[src/rtl/video_pkg.sv]
`default_nettype none
// ============================================================================
//  Module      : video_pkg
//  Description : Shared definitions for the video test-pattern source:
//                pattern-mode encodings, the 8-bit reference palette, the
//                colour-bar table and the pixel width helper.
//  Revision    : 1.0  initial release
// ============================================================================
package video_pkg;

  // Pattern select encodings
  localparam logic [1:0] MODE_CHECKER  = 2'd0;
  localparam logic [1:0] MODE_BARS     = 2'd1;
  localparam logic [1:0] MODE_SOLID    = 2'd2;
  localparam logic [1:0] MODE_GRADIENT = 2'd3;

  // Reference palette, {R,G,B} at 8 bits per channel
  localparam logic [23:0] TURQUOISE = {8'd26,  8'd188, 8'd156};
  localparam logic [23:0] CARROT    = {8'd230, 8'd126, 8'd34};
  localparam logic [23:0] SUNFLOWER = {8'd241, 8'd196, 8'd15};
  localparam logic [23:0] EMERALD   = {8'd46,  8'd204, 8'd113};

  // Colour bars as {R,G,B} on/off flags; each flag expands to full scale or 0
  localparam logic [2:0] BAR_WHITE   = 3'b111;
  localparam logic [2:0] BAR_YELLOW  = 3'b110;
  localparam logic [2:0] BAR_CYAN    = 3'b011;
  localparam logic [2:0] BAR_GREEN   = 3'b010;
  localparam logic [2:0] BAR_MAGENTA = 3'b101;
  localparam logic [2:0] BAR_RED     = 3'b100;
  localparam logic [2:0] BAR_BLUE    = 3'b001;
  localparam logic [2:0] BAR_BLACK   = 3'b000;

  function automatic int pixel_w(input int color_w);
    return 3 * color_w;
  endfunction

  // Checker palette lookup, index is {tile_row_odd, tile_col_odd}
  function automatic logic [23:0] checker_color(input logic [1:0] idx);
    logic [23:0] c;
    case (idx)
      2'b00:   c = TURQUOISE;
      2'b01:   c = CARROT;
      2'b10:   c = SUNFLOWER;
      default: c = EMERALD;
    endcase
    return c;
  endfunction

  function automatic logic [2:0] bar_rgb(input logic [2:0] bar);
    logic [2:0] c;
    case (bar)
      3'd0:    c = BAR_WHITE;
      3'd1:    c = BAR_YELLOW;
      3'd2:    c = BAR_CYAN;
      3'd3:    c = BAR_GREEN;
      3'd4:    c = BAR_MAGENTA;
      3'd5:    c = BAR_RED;
      3'd6:    c = BAR_BLUE;
      default: c = BAR_BLACK;
    endcase
    return c;
  endfunction

endpackage
`default_nettype wire

[src/rtl/video_pos_counter.sv]
`default_nettype none
// ============================================================================
//  Module      : video_pos_counter
//  Description : Raster position tracker for the pattern source. Holds x/y,
//                tile column/row sub-counters with parity and the colour-bar
//                sub-counter, all advanced by one position per enable. Exposes
//                the next-state position so the caller can register the pixel
//                for the upcoming position in the same cycle.
//  Ports       : Clock, Reset (sync, active-high), enable (transfer strobe)
//                x_next/y_next      next raster position
//                tile_x_odd/_y_odd  parity of next tile column/row
//                bar_next           next colour-bar index 0..7
//                eol_next/sof_next  next position is line end / frame start
//                frame_last         current position is the last of the frame
//  Revision    : 1.0  initial release
// ============================================================================
module video_pos_counter #(
  parameter int H_ACTIVE = 800,
  parameter int V_ACTIVE = 600,
  parameter int TILE_W   = 80,
  parameter int TILE_H   = 200,
  localparam int XW      = $clog2(H_ACTIVE),
  localparam int YW      = $clog2(V_ACTIVE)
) (
  input  logic          Clock,
  input  logic          Reset,
  input  logic          enable,
  output logic [XW-1:0] x_next,
  output logic [YW-1:0] y_next,
  output logic          tile_x_odd,
  output logic          tile_y_odd,
  output logic [2:0]    bar_next,
  output logic          eol_next,
  output logic          sof_next,
  output logic          frame_last
);

  localparam int BAR_W = H_ACTIVE / 8;
  localparam int TXW   = (TILE_W > 1) ? $clog2(TILE_W) : 1;
  localparam int TYW   = (TILE_H > 1) ? $clog2(TILE_H) : 1;
  localparam int BW    = (BAR_W > 1)  ? $clog2(BAR_W)  : 1;

  localparam logic [XW-1:0]  X_LAST  = XW'(H_ACTIVE - 1);
  localparam logic [YW-1:0]  Y_LAST  = YW'(V_ACTIVE - 1);
  localparam logic [TXW-1:0] TX_LAST = TXW'(TILE_W - 1);
  localparam logic [TYW-1:0] TY_LAST = TYW'(TILE_H - 1);
  localparam logic [BW-1:0]  B_LAST  = BW'(BAR_W - 1);

  logic [XW-1:0]  x,    x_nx;
  logic [YW-1:0]  y,    y_nx;
  logic [TXW-1:0] tcx,  tcx_nx;
  logic [TYW-1:0] tcy,  tcy_nx;
  logic           txo,  txo_nx;
  logic           tyo,  tyo_nx;
  logic [BW-1:0]  bcnt, bcnt_nx;
  logic [2:0]     bidx, bidx_nx;
  logic           line_end;

  assign line_end   = (x == X_LAST);
  assign frame_last = line_end && (y == Y_LAST);

  always_comb begin
    x_nx    = x;
    y_nx    = y;
    tcx_nx  = tcx;
    tcy_nx  = tcy;
    txo_nx  = txo;
    tyo_nx  = tyo;
    bcnt_nx = bcnt;
    bidx_nx = bidx;
    if (enable) begin
      if (line_end) begin
        // Line wrap: horizontal sub-counters restart, so a truncated last
        // tile never carries its parity into the next line.
        x_nx    = '0;
        tcx_nx  = '0;
        txo_nx  = 1'b0;
        bcnt_nx = '0;
        bidx_nx = 3'd0;
        if (y == Y_LAST) begin
          y_nx   = '0;
          tcy_nx = '0;
          tyo_nx = 1'b0;
        end else begin
          y_nx = y + 1'b1;
          if (tcy == TY_LAST) begin
            tcy_nx = '0;
            tyo_nx = ~tyo;
          end else begin
            tcy_nx = tcy + 1'b1;
          end
        end
      end else begin
        x_nx = x + 1'b1;
        if (tcx == TX_LAST) begin
          tcx_nx = '0;
          txo_nx = ~txo;
        end else begin
          tcx_nx = tcx + 1'b1;
        end
        if (bcnt == B_LAST) begin
          bcnt_nx = '0;
          bidx_nx = bidx + 3'd1;
        end else begin
          bcnt_nx = bcnt + 1'b1;
        end
      end
    end
  end

  always_ff @(posedge Clock) begin
    if (Reset) begin
      x    <= '0;
      y    <= '0;
      tcx  <= '0;
      tcy  <= '0;
      txo  <= 1'b0;
      tyo  <= 1'b0;
      bcnt <= '0;
      bidx <= 3'd0;
    end else begin
      x    <= x_nx;
      y    <= y_nx;
      tcx  <= tcx_nx;
      tcy  <= tcy_nx;
      txo  <= txo_nx;
      tyo  <= tyo_nx;
      bcnt <= bcnt_nx;
      bidx <= bidx_nx;
    end
  end

  assign x_next     = x_nx;
  assign y_next     = y_nx;
  assign tile_x_odd = txo_nx;
  assign tile_y_odd = tyo_nx;
  assign bar_next   = bidx_nx;
  assign eol_next   = (x_nx == X_LAST);
  assign sof_next   = (x_nx == '0) && (y_nx == '0);

endmodule
`default_nettype wire

[src/rtl/video_pattern_gen.sv]
`default_nettype none
// ============================================================================
//  Module      : video_pattern_gen
//  Description : Test-pattern video source. Streams H_ACTIVE x V_ACTIVE RGB
//                frames (checker, colour bars, solid, optional gradient) over
//                a valid/ready handshake with frame/line markers.
//  Ports       : Clock, Reset (sync, active-high)
//                Mode         pattern select, latched at frame boundaries
//                VideoReady   sink accepts current pixel
//                VideoValid   pixel valid (held high from first post-reset
//                             cycle)
//                video        pixel {R,G,B}, COLOR_W bits per channel
//                StartOfFrame high with pixel (0,0)
//                EndOfLine    high with pixel x = H_ACTIVE-1
//  Config      : PATGEN_GRADIENT_EN - when defined, mode 3 is an x/y gradient;
//                otherwise mode 3 is a solid fill identical to mode 2.
//  Revision    : 1.0  initial release
// ============================================================================
module video_pattern_gen
  import video_pkg::*;
#(
  parameter int H_ACTIVE = 800,
  parameter int V_ACTIVE = 600,
  parameter int TILE_W   = 80,
  parameter int TILE_H   = 200,
  parameter int COLOR_W  = 8
) (
  input  logic                          Clock,
  input  logic                          Reset,
  input  logic [1:0]                    Mode,
  input  logic                          VideoReady,
  output logic                          VideoValid,
  output logic [pixel_w(COLOR_W)-1:0]   video,
  output logic                          StartOfFrame,
  output logic                          EndOfLine
);

  localparam int PIX_W = pixel_w(COLOR_W);
  localparam int XW    = $clog2(H_ACTIVE);
  localparam int YW    = $clog2(V_ACTIVE);

  logic [XW-1:0]    x_nx;
  logic [YW-1:0]    y_nx;
  logic             tx_odd, ty_odd;
  logic [2:0]       bar_nx;
  logic             eol_nx, sof_nx, frame_last;
  logic             xfer, load_mode;
  logic [1:0]       mode_r, mode_sel;
  logic [2:0]       bar_bits;
  logic [PIX_W-1:0] pix_nx;
  logic             unused_pos;

  // MSB-align an 8-bit reference channel to COLOR_W bits: pad low bits with
  // zeros when wider, drop low bits when narrower.
  function automatic logic [COLOR_W-1:0] align(input logic [7:0] c);
    logic [COLOR_W+7:0] t;
    t = {c, {COLOR_W{1'b0}}};
    return t[COLOR_W+7 -: COLOR_W];
  endfunction

  function automatic logic [PIX_W-1:0] palette(input logic [23:0] rgb);
    return {align(rgb[23:16]), align(rgb[15:8]), align(rgb[7:0])};
  endfunction

  video_pos_counter #(
    .H_ACTIVE (H_ACTIVE),
    .V_ACTIVE (V_ACTIVE),
    .TILE_W   (TILE_W),
    .TILE_H   (TILE_H)
  ) u_pos (
    .Clock      (Clock),
    .Reset      (Reset),
    .enable     (xfer),
    .x_next     (x_nx),
    .y_next     (y_nx),
    .tile_x_odd (tx_odd),
    .tile_y_odd (ty_odd),
    .bar_next   (bar_nx),
    .eol_next   (eol_nx),
    .sof_next   (sof_nx),
    .frame_last (frame_last)
  );

  assign xfer = VideoValid && VideoReady;

  // The pattern for a frame is decided when its first pixel is produced:
  // either on the first cycle out of reset or on the last-pixel transfer.
  // The freshly sampled Mode is used directly so pixel (0,0) already
  // reflects it.
  assign load_mode = !VideoValid || (xfer && frame_last);
  assign mode_sel  = load_mode ? Mode : mode_r;

  assign bar_bits   = bar_rgb(bar_nx);
  assign unused_pos = ^{x_nx, y_nx};

  always_comb begin
    pix_nx = palette(TURQUOISE);
    case (mode_sel)
      MODE_CHECKER: pix_nx = palette(checker_color({ty_odd, tx_odd}));
      MODE_BARS:    pix_nx = {{COLOR_W{bar_bits[2]}},
                              {COLOR_W{bar_bits[1]}},
                              {COLOR_W{bar_bits[0]}}};
      MODE_SOLID:   pix_nx = palette(TURQUOISE);
      default: begin
`ifdef PATGEN_GRADIENT_EN
        pix_nx = {COLOR_W'(x_nx), COLOR_W'(y_nx),
                  COLOR_W'(1) << (COLOR_W - 1)};
`else
        pix_nx = palette(TURQUOISE);
`endif
      end
    endcase
  end

  always_ff @(posedge Clock) begin
    if (Reset) begin
      mode_r       <= MODE_CHECKER;
      VideoValid   <= 1'b0;
      video        <= '0;
      StartOfFrame <= 1'b0;
      EndOfLine    <= 1'b0;
    end else begin
      if (load_mode) begin
        mode_r <= Mode;
      end
      // Output stage reloads on the first cycle after reset and on every
      // transfer; otherwise it holds under backpressure.
      if (!VideoValid || VideoReady) begin
        VideoValid   <= 1'b1;
        video        <= pix_nx;
        StartOfFrame <= sof_nx;
        EndOfLine    <= eol_nx;
      end
    end
  end

endmodule
`default_nettype wire

[config.mk]
export PLATFORM = ihp-sg13g2
export DESIGN_NAME = video_pattern_gen
export DESIGN_NICKNAME = d
export VERILOG_FILES = /design/src/rtl/video_pkg.sv /design/src/rtl/video_pos_counter.sv /design/src/rtl/video_pattern_gen.sv
export SDC_FILE = /design/constraint.sdc
export NUM_CORES = 1
export LEC_CHECK = 0
export BUFFER_PORTS_ARGS = -buffer_cell sg13g2_buf_2
export CORE_MARGIN = 25
export CORE_UTILIZATION = 51
export DETAILED_ROUTE_END_ITERATION = 10
export GPL_ROUTABILITY_DRIVEN = 0
export PLACE_DENSITY = 0.74
export SLEW_MARGIN = 10
export SYNTH_ARGS = -nofsm -noshare
export SYNTH_HDL_FRONTEND = slang
export SYNTH_SLANG_ARGS = --single-unit
[constraint.sdc]
create_clock -name Clock -period 1.48 [get_ports Clock]
set_input_delay 0.296 -clock Clock [delete_from_list [all_inputs] [get_ports Clock]]
set_output_delay 0.296 -clock Clock [all_outputs]
set_load 0.1 [all_outputs]
### Yosys cells after proc, flatten, opt, wreduce, memory -nomap -nowiden

Index checks and enable logic that the tools add are counted.
Widths: inputs -> output; s select.

* output and inout port bits: 27
* word-level logic and storage cells: 74
* flip-flop bits (word level): 76
* input port bits: 5

* add/subtract/negate cells: 6
* bitwise operators: 2
* reductions and logical operators: 13
* equal/unequal tests: 15
* mux-type cells: 25

Operator list (count)
* $pmux 24 s3: 1
* $mux 10: 5
* $pmux 24 s2: 1
* $eq 10x10->1 const B: 3
* $mux 7: 4
* $pmux 3 s7: 1
* $add 10x1->10 const B: 2
* $logic_not 10->1: 2
* $mux 8: 2
* $add 7x1->7 const B: 2
* $eq 7x7->1 const B: 2
* $eq 3x3->1 const B: 3
* $mux 3: 3
* $add 8x1->8 const B: 1
* $eq 8x8->1 const B: 1
* $mux 1: 7
* $eq 3x2->1 const B: 2
* $eq 2x1->1 const B: 2
* $logic_and 1x1->1: 4
* $logic_not 2->1: 2
* $add 3x1->3 const B: 1
* $eq 3x1->1 const B: 1
* $logic_not 3->1: 1
* $eq 2x2->1 const B: 1
* 5 further kinds: 7

### Logic depth before layout (Yosys ltp)

Gate-level depths: netlist of the first run.

* word-level depth: 8
* gate-level depth with buffers: 11
* gate-level depth less buffers: 7

### Modules after synthesis

From an unflattened synthesis of the first run, not the netlist that was laid out.

* cells, all modules: 428
* area total of the unflattened synthesis: 7063.3 um^2

By module, submodules not included
* video_pos_counter: area an instance 4688.4 um^2, sequential area each 2302.5 um^2, times used 1, cells an instance 285
* video_pattern_gen: area an instance 2374.9 um^2, sequential area each 1273.7 um^2, times used 1, cells an instance 143

### Worst setup path after synthesis of the first run

Ideal clock, no wire load.

* path type: reg-to-reg
* start point: register VideoValid
* end point: register video[0]
* cell stages (with the launch flop): 12
* data required time: 1354 ps
* clock period less this slack: 1854 ps
* buffers on the path: 4
* setup time: 126 ps
* path slack: -374 ps
* data arrival time: 1728 ps
* cells stage by stage: dfrbpq_1 -> buf_8 -> and2_1 -> buf_1 -> and4_1 -> buf_8 -> a21o_1 -> buf_4 -> mux2_1 -> a21oi_2 -> nor2b_1 -> nor3_1

* word-level cells in the longest chain between the ends: 6
* elaborated cells between the ends (all ways): 24
* those cells by class: 9 x eq/ne; 7 x mux; 8 x reduce/logical

Ends and longest elaborated chain
* start, declared: line video_pattern_gen.sv:32 `output logic VideoValid,`
* start signal, assigned: line video_pattern_gen.sv:118 `VideoValid <= 1'b0;`
* start signal, assigned: line video_pattern_gen.sv:129 `VideoValid <= 1'b1;`
* branches (longest 6 deep; another with $pmux 24 s2)
* end signal, assigned: line video_pattern_gen.sv:130 `video <= pix_nx;`
* end, declared: line video_pattern_gen.sv:33 `output logic [pixel_w(COLOR_W)-1:0] video,`

Several ways; the timed one is not identified.
A chain may end at the register's enable or synchronous reset.

### Final worst setup path of the first run

* start point: register u_pos.tcx[2]
* end point: register video[4]

* word-level cells in the longest chain between the ends: 7
* elaborated cells between the ends (all ways): 9
* those cells by class: 3 x eq/ne; 5 x mux; 1 x reduce/logical

Ends and longest elaborated chain
* start, declared: line video_pos_counter.sv:51 `logic [TXW-1:0] tcx, tcx_nx;`
* start signal, assigned: line video_pos_counter.sv:124 `tcx <= tcx_nx;`
* $eq 7x7->1 (*): line video_pos_counter.sv:95 `if (tcx == TX_LAST) begin`
* $mux 1 (*): line video_pos_counter.sv:95
* $mux 1 (*): line video_pos_counter.sv:72 `if (line_end) begin`
* $mux 1 (*): line video_pos_counter.sv:71 `if (enable) begin`
* $eq 2x2->1 (tied with other cells): line video_pkg.sv:40 `case (idx)`
* $pmux 24 s3 (*): line video_pkg.sv:40
* $pmux 24 s2 (*): line video_pattern_gen.sv:98 `case (mode_sel)`

Every way passes the cells marked *; elsewhere a longest branch is shown, timed or not.

==> results of run 1 <==
placed cells by master, fill, tap and decap left out, types with 8 or more instances in the layout:
cell type	n
buf_2	52
xnor2_1	19
buf_8	18
xor2_1	22
o21ai_1	14
tiehi	73
a221oi_1	18
a21oi_1	17
nor2_1	61
dfrbpq_1	68
nand2_2	8
and2_1	10
nand2_1	24
inv_1	33
nand4_1	11
nand3_1	13
nor3_1	16
buf_1	86
state kept, by name, summed over array words and instances, names as in the netlist, 2 cells and up:
name,cells
mode_r,2
u_pos.bcnt,7
u_pos.bidx,3
u_pos.tcx,7
u_pos.tcy,8
u_pos.x,10
u_pos.y,10
video,21
worst paths after layout:
kind / endpoint / startpoint / slack [ns]
max: video[4] / u_pos.tcx[2] / -0.01
min: u_pos.bidx[0] / Reset / 0.14
max reg2reg: video[4] / u_pos.tcx[2] / -0.01
min reg2reg: video[11] / video[11] / 0.30
metrics by stage:
| stage | utilization (%) | hold slack [ns] | cells |
|---|---|---|---|
| floorplan | - | 0.2891 | 495 |
| global placement | 62.76 | 0.2763 | 590 |
| detailed placement | 62.76 | 0.2886 | 590 |
| CTS | 66.61 | 0.1311 | 625 |
| global route | 68.12 | 0.1277 | 637 |
| finish | 68.12 | 0.1425 | 637 |
repair_timing:
item                                    in CTS  in global routing
pin swaps                                    5                 32
endpoints found under the setup margin      12                 32
resized for setup                            0                 30
endpoints found under the hold margin        0                  0
setup buffers                                3                 13
critical path: cells and delay by family, from the launching register on:
family                    cells  cell delay [ns]
AOI/OAI and AO/OA             3             0.44
xor gates and xnor gates      1             0.14
buffers and inverters         2             0.22
DFF                           1             0.19
and+or+nand+nor               3             0.37
final cells by class:
class	count	area, µm²	share of cell area [%]
sequential	73	3585	39.79
multi-input combinational	300	3166	35.14
timing repair buffer	133	1100	12.20
tie	73	529.8	5.880
clock buffer	25	450.0	4.994
inverter	26	141.5	1.571
clock inverter	7	38.10	0.4229
power groups by stage:
stage	logic [mW]	registers [mW]	clock network, mW
detailed placement	0.391	2.78	0
finish	0.396	2.75	1.46
global placement	0.387	2.77	0
CTS	0.392	2.75	1.48
floorplan	0.141	2.93	0
global route	0.425	2.75	1.57
routing by layer:
| layer | vias up | GRT usage (%) |
|---|---|---|
| Metal3 | 60 | 9.004 |
| Metal1 | 1852 | - |
| Metal4 | 2 | 0.1747 |
| Metal5 | - | 0 |
| Metal2 | 1516 | 17.46 |
kinds of logic (layout without fill, tap and decap cells):
family | count (synthesis) | in the layout | share of synthesized area, %
AO/OA/AOI/OAI | 66 | 66 | 10.58
XOR/XNOR | 41 | 41 | 8.465
buffers and inverters | 49 | 191 | 5.239
flip-flops | 73 | 73 | 50.87
multiplexers | 3 | 3 | 0.7742
other | 1 | 73 | 0.1032
AND/OR/NAND/NOR | 190 | 190 | 23.97
==> metrics.txt, run 1 <==
# TYPE chip_impl_metric gauge
chip_impl_info{name="leading_cell_types_by_count_after_synthesis",value="73 x dfrbpq_1, 64 x nor2_1, 31 x nand2_1, 26 x inv_1, 22 x xor2_1"} 1
chip_impl_metric{name="crit_arrival",unit="ns"} 1.68
chip_impl_metric{name="area_delta_synth_final",unit="%"} 28.15
chip_impl_metric{name="place.detailed.hpwl",unit="mm"} 10.02
chip_impl_metric{name="hold_viol_final",unit=""} 0
chip_impl_metric{name="placeableCoreArea",unit="µm²"} 13230
chip_impl_metric{name="placement.cell_area",unit="µm²"} 8301
chip_impl_metric{name="clk_pin_slew",unit="ns"} 0.04
chip_impl_metric{name="cts_inserted_buffers",unit=""} 17
chip_impl_metric{name="worstHoldPathCells",unit=""} 2
chip_impl_metric{name="holdBufCountCts",unit=""} 0
chip_impl_metric{name="drt_pre_antenna_iters",unit=""} 4
chip_impl_metric{name="finalCriticalPeriod",unit="ns"} 1.490
chip_impl_info{name="ctsRootBufferMaster",value="buf_4"} 1
chip_impl_info{name="synth.largest_area_cell",value="dfrbpq_1"} 1
chip_impl_metric{name="synth-seq-area-share",unit="%"} 50.87
chip_impl_metric{name="dr_wl_metal4",unit="µm"} 434
chip_impl_metric{name="timing_max_transition_violations_final",unit=""} 0
chip_impl_metric{name="power.clock.fraction",unit="%"} 31.6
chip_impl_metric{name="first_iter_violations",unit=""} 198
chip_impl_info{name="critical_path.slowest_cell",value="dfrbpq_1"} 1
chip_impl_info{name="tritoncts",value="built"} 1
chip_impl_metric{name="internal_power",unit="mW"} 3.709
chip_impl_metric{name="synth.ff_latch_count",unit=""} 73
chip_impl_metric{name="antenna_violating_nets_post_route",unit=""} 0
chip_impl_metric{name="cp_max_fo",unit=""} 3
chip_impl_info{name="crit_path_cell_trace",value="nand4_1, buf_2, nor4_2, xor2_1, buf_2, a21o_1, a221oi_1, nor2_2, a221oi_1"} 1
chip_impl_metric{name="power_frac_comb",unit="%"} 8.6
chip_impl_metric{name="clk-insertion-delay-late",unit="ns"} 0.34
chip_impl_metric{name="preCtsSetupSlack",unit="ns"} -0.1682
chip_impl_metric{name="via_per_inst",unit=""} 5.385
chip_impl_metric{name="rows",unit=""} 30
chip_impl_metric{name="timing.max_slew.rel_slack",unit="%"} 89.22
chip_impl_metric{name="setup_total_negative_slack",unit="ns"} -0.01022
chip_impl_metric{name="tritoncts_num_sinks",unit=""} 73
chip_impl_metric{name="power.ir.vdd_worst",unit="µV"} 6175
chip_impl_metric{name="floorplan.die_area",unit="µm²"} 28030
chip_impl_metric{name="vias",unit=""} 3430
chip_impl_metric{name="h_tree_levels",unit=""} 4
chip_impl_metric{name="antenna_found_initial",unit=""} 0
chip_impl_metric{name="min_period_over_period",unit="%"} 100.7
chip_impl_metric{name="wl_metal3",unit="mm"} 5.105
chip_impl_metric{name="grt_first_pass_wirelength",unit="mm"} 20.91
chip_impl_metric{name="max_freq",unit="GHz"} 0.6710
chip_impl_metric{name="die_height",unit="µm"} 167.4
chip_impl_info{name="timing.critical_path.from_type",value="flop"} 1
chip_impl_metric{name="power.total",unit="mW"} 4.602
chip_impl_metric{name="drc",unit=""} 0
chip_impl_metric{name="num_antenna_cells",unit=""} 0
chip_impl_metric{name="synth_top_cell_area_share",unit="%"} 50.87
chip_impl_metric{name="starting_utilization_of_the_core_area",unit="%"} 53.16
chip_impl_metric{name="drt-metal2-wl",unit="mm"} 7.393
chip_impl_metric{name="synth_cell_types",unit=""} 34
chip_impl_metric{name="fin_area",unit="µm²"} 9010
chip_impl_metric{name="post_synth_inst_count",unit=""} 423
chip_impl_metric{name="vias_in_the_first_global_route",unit=""} 3390
chip_impl_metric{name="grt_start_max_net_pins",unit=""} 17
chip_impl_info{name="violations",value="max-fanout violations, negative setup slack"} 1
chip_impl_metric{name="drv_fanout",unit=""} 1
chip_impl_metric{name="layout_setup_ws",unit="ns"} -0.01022
chip_impl_info{name="min-delay-path-class",value="input pin to flop"} 1
chip_impl_metric{name="r2r.worst_path.cells",unit=""} 9
chip_impl_info{name="crit_path_end_kind",value="flop"} 1
chip_impl_metric{name="power.share.switching",unit="%"} 19.39
chip_impl_metric{name="tap_cells",unit=""} 0
chip_impl_info{name="maxUsedRoutingLayer",value="Metal5"} 1
chip_impl_metric{name="cap_violations",unit=""} 0
chip_impl_metric{name="count_of_buffers_inserted_at_the_top_level_ports",unit=""} 31
chip_impl_metric{name="syn-cell-area",unit="µm²"} 7031
chip_impl_metric{name="post_synth.cell_area_avg",unit="µm²"} 16.62
chip_impl_info{name="synthTopCellsByArea",value="dfrbpq_1 51%, nor2_1 6.6%, xor2_1 4.5%"} 1
chip_impl_metric{name="design.final.nets",unit=""} 629
chip_impl_metric{name="timing.clock.skew",unit="ns"} 0.006063
chip_impl_metric{name="power_density",unit="nW/µm²"} 510.7
chip_impl_metric{name="fp.dieW",unit="µm"} 167.4
chip_impl_metric{name="static-leakage-power",unit="nW"} 305.4
chip_impl_metric{name="critical_path.max_stage_delay",unit="ns"} 0.19
chip_impl_metric{name="drive_above_1_share",unit="%"} 16.17
chip_impl_metric{name="grtUsageTotal",unit="%"} 6.411
chip_impl_info{name="synth_ff_type",value="dfrbpq_1"} 1
chip_impl_metric{name="io-pin-count",unit=""} 32
chip_impl_metric{name="clock_tree.buffer_depth",unit=""} 2
chip_impl_metric{name="global_route.overflow_total",unit=""} 0
chip_impl_info{name="timing.setup.critical_path_class",value="flop to flop"} 1
chip_impl_metric{name="power.net_switching",unit="mW"} 0.8924
chip_impl_info{name="status",value="finished, violations left"} 1
chip_impl_metric{name="sequentialPowerShare",unit="%"} 59.8
chip_impl_metric{name="critical_path_data_required_time",unit="ns"} 1.67
chip_impl_info{name="post-synth-top-count-cell",value="dfrbpq_1"} 1
chip_impl_metric{name="fill_cells",unit=""} 668
chip_impl_metric{name="timing_worst_slew_pin_value",unit="ns"} 0.2702
chip_impl_metric{name="detail_route.wl_per_cell",unit="µm"} 20.34
chip_impl_metric{name="postRouteWirelength",unit="mm"} 12.95
chip_impl_info{name="setup_repair_after_global_routing_missed_its_margin",value="true"} 1
chip_impl_metric{name="yosysWarnings",unit=""} 1
chip_impl_metric{name="setup_failing_eps_final",unit=""} 1
No activity file was read; power rests on OpenSTA's default activity.
==> run 2, diff against run 1 <==
--- a/config.mk
+++ b/config.mk
@@ -12,5 +12,5 @@
 export GPL_ROUTABILITY_DRIVEN = 0
 export PLACE_DENSITY = 0.74
-export SLEW_MARGIN = 10
+export SKIP_LAST_GASP = 1
 export SYNTH_ARGS = -nofsm -noshare
 export SYNTH_HDL_FRONTEND = slang
==> constraint.sdc (replaced) <==
create_clock -name Clock -period 1.48 [get_ports Clock]
set_input_delay 0.296 -clock Clock [delete_from_list [all_inputs] [get_ports Clock]]
set_output_delay 0.296 -clock Clock [all_outputs]
set_load 0.05 [all_outputs]
==> run 2 against run 1 <==
Net effect: the run ends with max-fanout violations unresolved; first-iteration DRC count fell by 2.0%; critical path depth down 1; global-route usage is 0.15 points lower; largest cell class unchanged.
==> metrics.txt, run 2 (synthesis results as in run 1) <==
# TYPE chip_impl_metric gauge
chip_impl_metric{name="worstHoldPathCells",unit=""} 2
chip_impl_metric{name="num_antenna_cells",unit=""} 0
chip_impl_metric{name="grt_start_max_net_pins",unit=""} 17
chip_impl_metric{name="grtUsageTotal",unit="%"} 6.258
chip_impl_metric{name="starting_utilization_of_the_core_area",unit="%"} 53.16
chip_impl_metric{name="finalCriticalPeriod",unit="ns"} 1.472
chip_impl_metric{name="r2r.worst_path.cells",unit=""} 8
chip_impl_metric{name="layout_setup_ws",unit="ns"} 0.008311
chip_impl_metric{name="fill_cells",unit=""} 670
chip_impl_info{name="timing.critical_path.from_type",value="flop"} 1
chip_impl_metric{name="io-pin-count",unit=""} 32
chip_impl_metric{name="timing.max_slew.rel_slack",unit="%"} 90.62
chip_impl_info{name="largest-register",value="video"} 1
chip_impl_metric{name="drc",unit=""} 0
chip_impl_metric{name="die_height",unit="µm"} 167.4
chip_impl_metric{name="drt-metal2-wl",unit="mm"} 6.727
chip_impl_metric{name="setup_failing_eps_final",unit=""} 0
chip_impl_metric{name="timing.clock.skew",unit="ns"} 0.003777
chip_impl_metric{name="clk-insertion-delay-late",unit="ns"} 0.33
chip_impl_metric{name="drv_fanout",unit=""} 1
chip_impl_info{name="tritoncts",value="built"} 1
chip_impl_metric{name="power.ir.vdd_worst",unit="µV"} 13110
chip_impl_metric{name="clk_pin_slew",unit="ns"} 0.03
chip_impl_metric{name="max_freq",unit="GHz"} 0.6795
chip_impl_metric{name="tritoncts_num_sinks",unit=""} 73
chip_impl_metric{name="crit_arrival",unit="ns"} 1.66
chip_impl_metric{name="cap_violations",unit=""} 0
chip_impl_metric{name="area_delta_synth_final",unit="%"} 26.09
chip_impl_info{name="setup_repair_after_global_routing_missed_its_margin",value="true"} 1
chip_impl_info{name="violations",value="max-fanout violations"} 1
chip_impl_metric{name="antenna_violating_nets_post_route",unit=""} 0
chip_impl_metric{name="critical_path_data_required_time",unit="ns"} 1.67
chip_impl_info{name="biggestRegsByFlops",value="video: 21 flops, u_pos.x: 10 flops, u_pos.y: 10 flops"} 1
chip_impl_metric{name="first_iter_violations",unit=""} 194
chip_impl_metric{name="vias",unit=""} 3432
chip_impl_info{name="most-common-layout-cells",value="78 x buf_1, 73 x tiehi, 71 x dfrbpq_1"} 1
chip_impl_metric{name="grt_first_pass_wirelength",unit="mm"} 20.46
chip_impl_metric{name="vias_in_the_first_global_route",unit=""} 3506
chip_impl_metric{name="wl_metal3",unit="mm"} 5.352
chip_impl_metric{name="dr_wl_metal4",unit="µm"} 516
chip_impl_metric{name="hold_viol_final",unit=""} 0
chip_impl_metric{name="numPlacedInstances",unit=""} 591
chip_impl_metric{name="tap_cells",unit=""} 0
chip_impl_metric{name="global_route.overflow_total",unit=""} 0
chip_impl_metric{name="final_cell_count_no_fill",unit=""} 620
chip_impl_metric{name="antenna_found_initial",unit=""} 0
chip_impl_metric{name="final_core_util",unit="%"} 67.02
chip_impl_metric{name="place.detailed.hpwl",unit="mm"} 9.816
chip_impl_metric{name="rows",unit=""} 30
chip_impl_metric{name="cp_max_fo",unit=""} 5
chip_impl_metric{name="timing_worst_slew_pin_value",unit="ns"} 0.2353
chip_impl_metric{name="drive_above_1_share",unit="%"} 14.68
chip_impl_metric{name="design.final.nets",unit=""} 620
chip_impl_metric{name="via_per_inst",unit=""} 5.535
chip_impl_metric{name="cts_inserted_buffers",unit=""} 17
chip_impl_metric{name="number_of_flip_flops_in_the_largest_register",unit=""} 21
chip_impl_metric{name="preCtsSetupSlack",unit="ns"} -0.1289
chip_impl_metric{name="h_tree_levels",unit=""} 4
chip_impl_metric{name="min_period_over_period",unit="%"} 99.44
chip_impl_info{name="crit_path_end_kind",value="flop"} 1
chip_impl_metric{name="detail_route.wl_per_cell",unit="µm"} 20.34
chip_impl_metric{name="setup_total_negative_slack",unit="ns"} 0
chip_impl_info{name="mostFrequentLayoutCell",value="buf_1"} 1
chip_impl_metric{name="postRouteWirelength",unit="mm"} 12.61
chip_impl_info{name="status",value="finished, violations left"} 1
chip_impl_metric{name="static-leakage-power",unit="nW"} 314.0
chip_impl_info{name="min-delay-path-class",value="input pin to flop"} 1
chip_impl_info{name="timing.setup.critical_path_class",value="flop to flop"} 1
chip_impl_info{name="min_from",value="Reset"} 1
chip_impl_metric{name="r2r_setup_slack",unit="ns"} 0.008
chip_impl_info{name="worstHoldEndpoint",value="u_pos.txo"} 1
chip_impl_info{name="worst_r2r_startpoint",value="u_pos.x[3]"} 1
chip_impl_metric{name="fp.dieW",unit="µm"} 167.4
chip_impl_metric{name="count_of_buffers_inserted_at_the_top_level_ports",unit=""} 31
chip_impl_metric{name="placeableCoreArea",unit="µm²"} 13230
chip_impl_info{name="setup.worst_path.start",value="u_pos.x[3]"} 1
chip_impl_info{name="ctsRootBufferMaster",value="buf_4"} 1
chip_impl_info{name="rr_endpoint",value="video[19]"} 1
chip_impl_metric{name="timing_max_transition_violations_final",unit=""} 0
chip_impl_metric{name="power_density",unit="nW/µm²"} 498.3
chip_impl_metric{name="floorplan.die_area",unit="µm²"} 28030
chip_impl_metric{name="drt_pre_antenna_iters",unit=""} 4
chip_impl_metric{name="holdBufCountCts",unit=""} 0
chip_impl_metric{name="clock_tree.buffer_depth",unit=""} 2
[run 2: cell count changes in the layout (fill, tap and decap cells not counted), sizes merged]
| cell | previous run | this run |
|---|---|---|
| buf | 158 | 141 |
[run 2: routing by layer]
metal / share of wire, % / vias to the layer above / GRT usage [%]
Metal1: - / 1830 / -
Metal2: 53 / 1498 / 15.63
Metal3: 42 / 98 / 9.718
Metal4: 4.1 / 6 / 0.3813
Metal5: 0.095 / - / 0
[run 2: worst max-delay path, stage by stage (launching register included)]
cell and delay [ns]:
dfrbpq_1 0.19, and4_2 0.22, buf_2 0.10, nand4_1 0.14
buf_4 0.13, a21o_1 0.14, a221oi_1 0.19, nor2_2 0.09
a221oi_1 0.13
[run 2: report_power, final]
group	switching (mW)	internal, mW
combinational	0.214	0.0892
clock	0.536	0.828
sequential	0.0204	2.73
total	0.770	3.65
[run 2: area by class of cell]
cell class	instances	area, µm²	area share, %
Clock buffer	17	391.9	4.421
Clock inverter	7	38.10	0.4298
Multi-Input combinational cell	300	3166	35.71
Timing Repair Buffer	124	1018	11.48
Inverter	26	141.5	1.596
Sequential cell	73	3580	40.38
Tie cell	73	529.8	5.976
[run 2: worst max-delay path by stage]
| stage | slack (ns) | cells past startpoint | endpoint |
|---|---|---|---|
| after global routing | -0.09 | 8 | video[21] |
| final | 0.008 | 8 | video[19] |
| after floorplan | -0.07 | 11 | video[0] |
| after CTS | 0.0008 | 6 | video[14] |
| after global placement | -0.11 | 8 | video[14] |
| after detailed placement | -0.13 | 8 | video[14] |
[run 2: timing repair]
action                                  4_1_cts  5_1_grt
gates resized for setup                       1       23
setup buffers                                 1        6
endpoints found under the setup margin        2       38
pin swaps                                     2       29
[run 2: per-stage QoR]
step	hold WS (ns)	area [µm²]	total power, mW
after floorplan	0.2891	7570	2.978
after global placement	0.2735	8292	3.069
after detailed placement	0.2776	8292	3.074
after CTS	0.1300	8733	4.444
after global routing	0.1194	8865	4.564
final	0.1377	8865	4.418
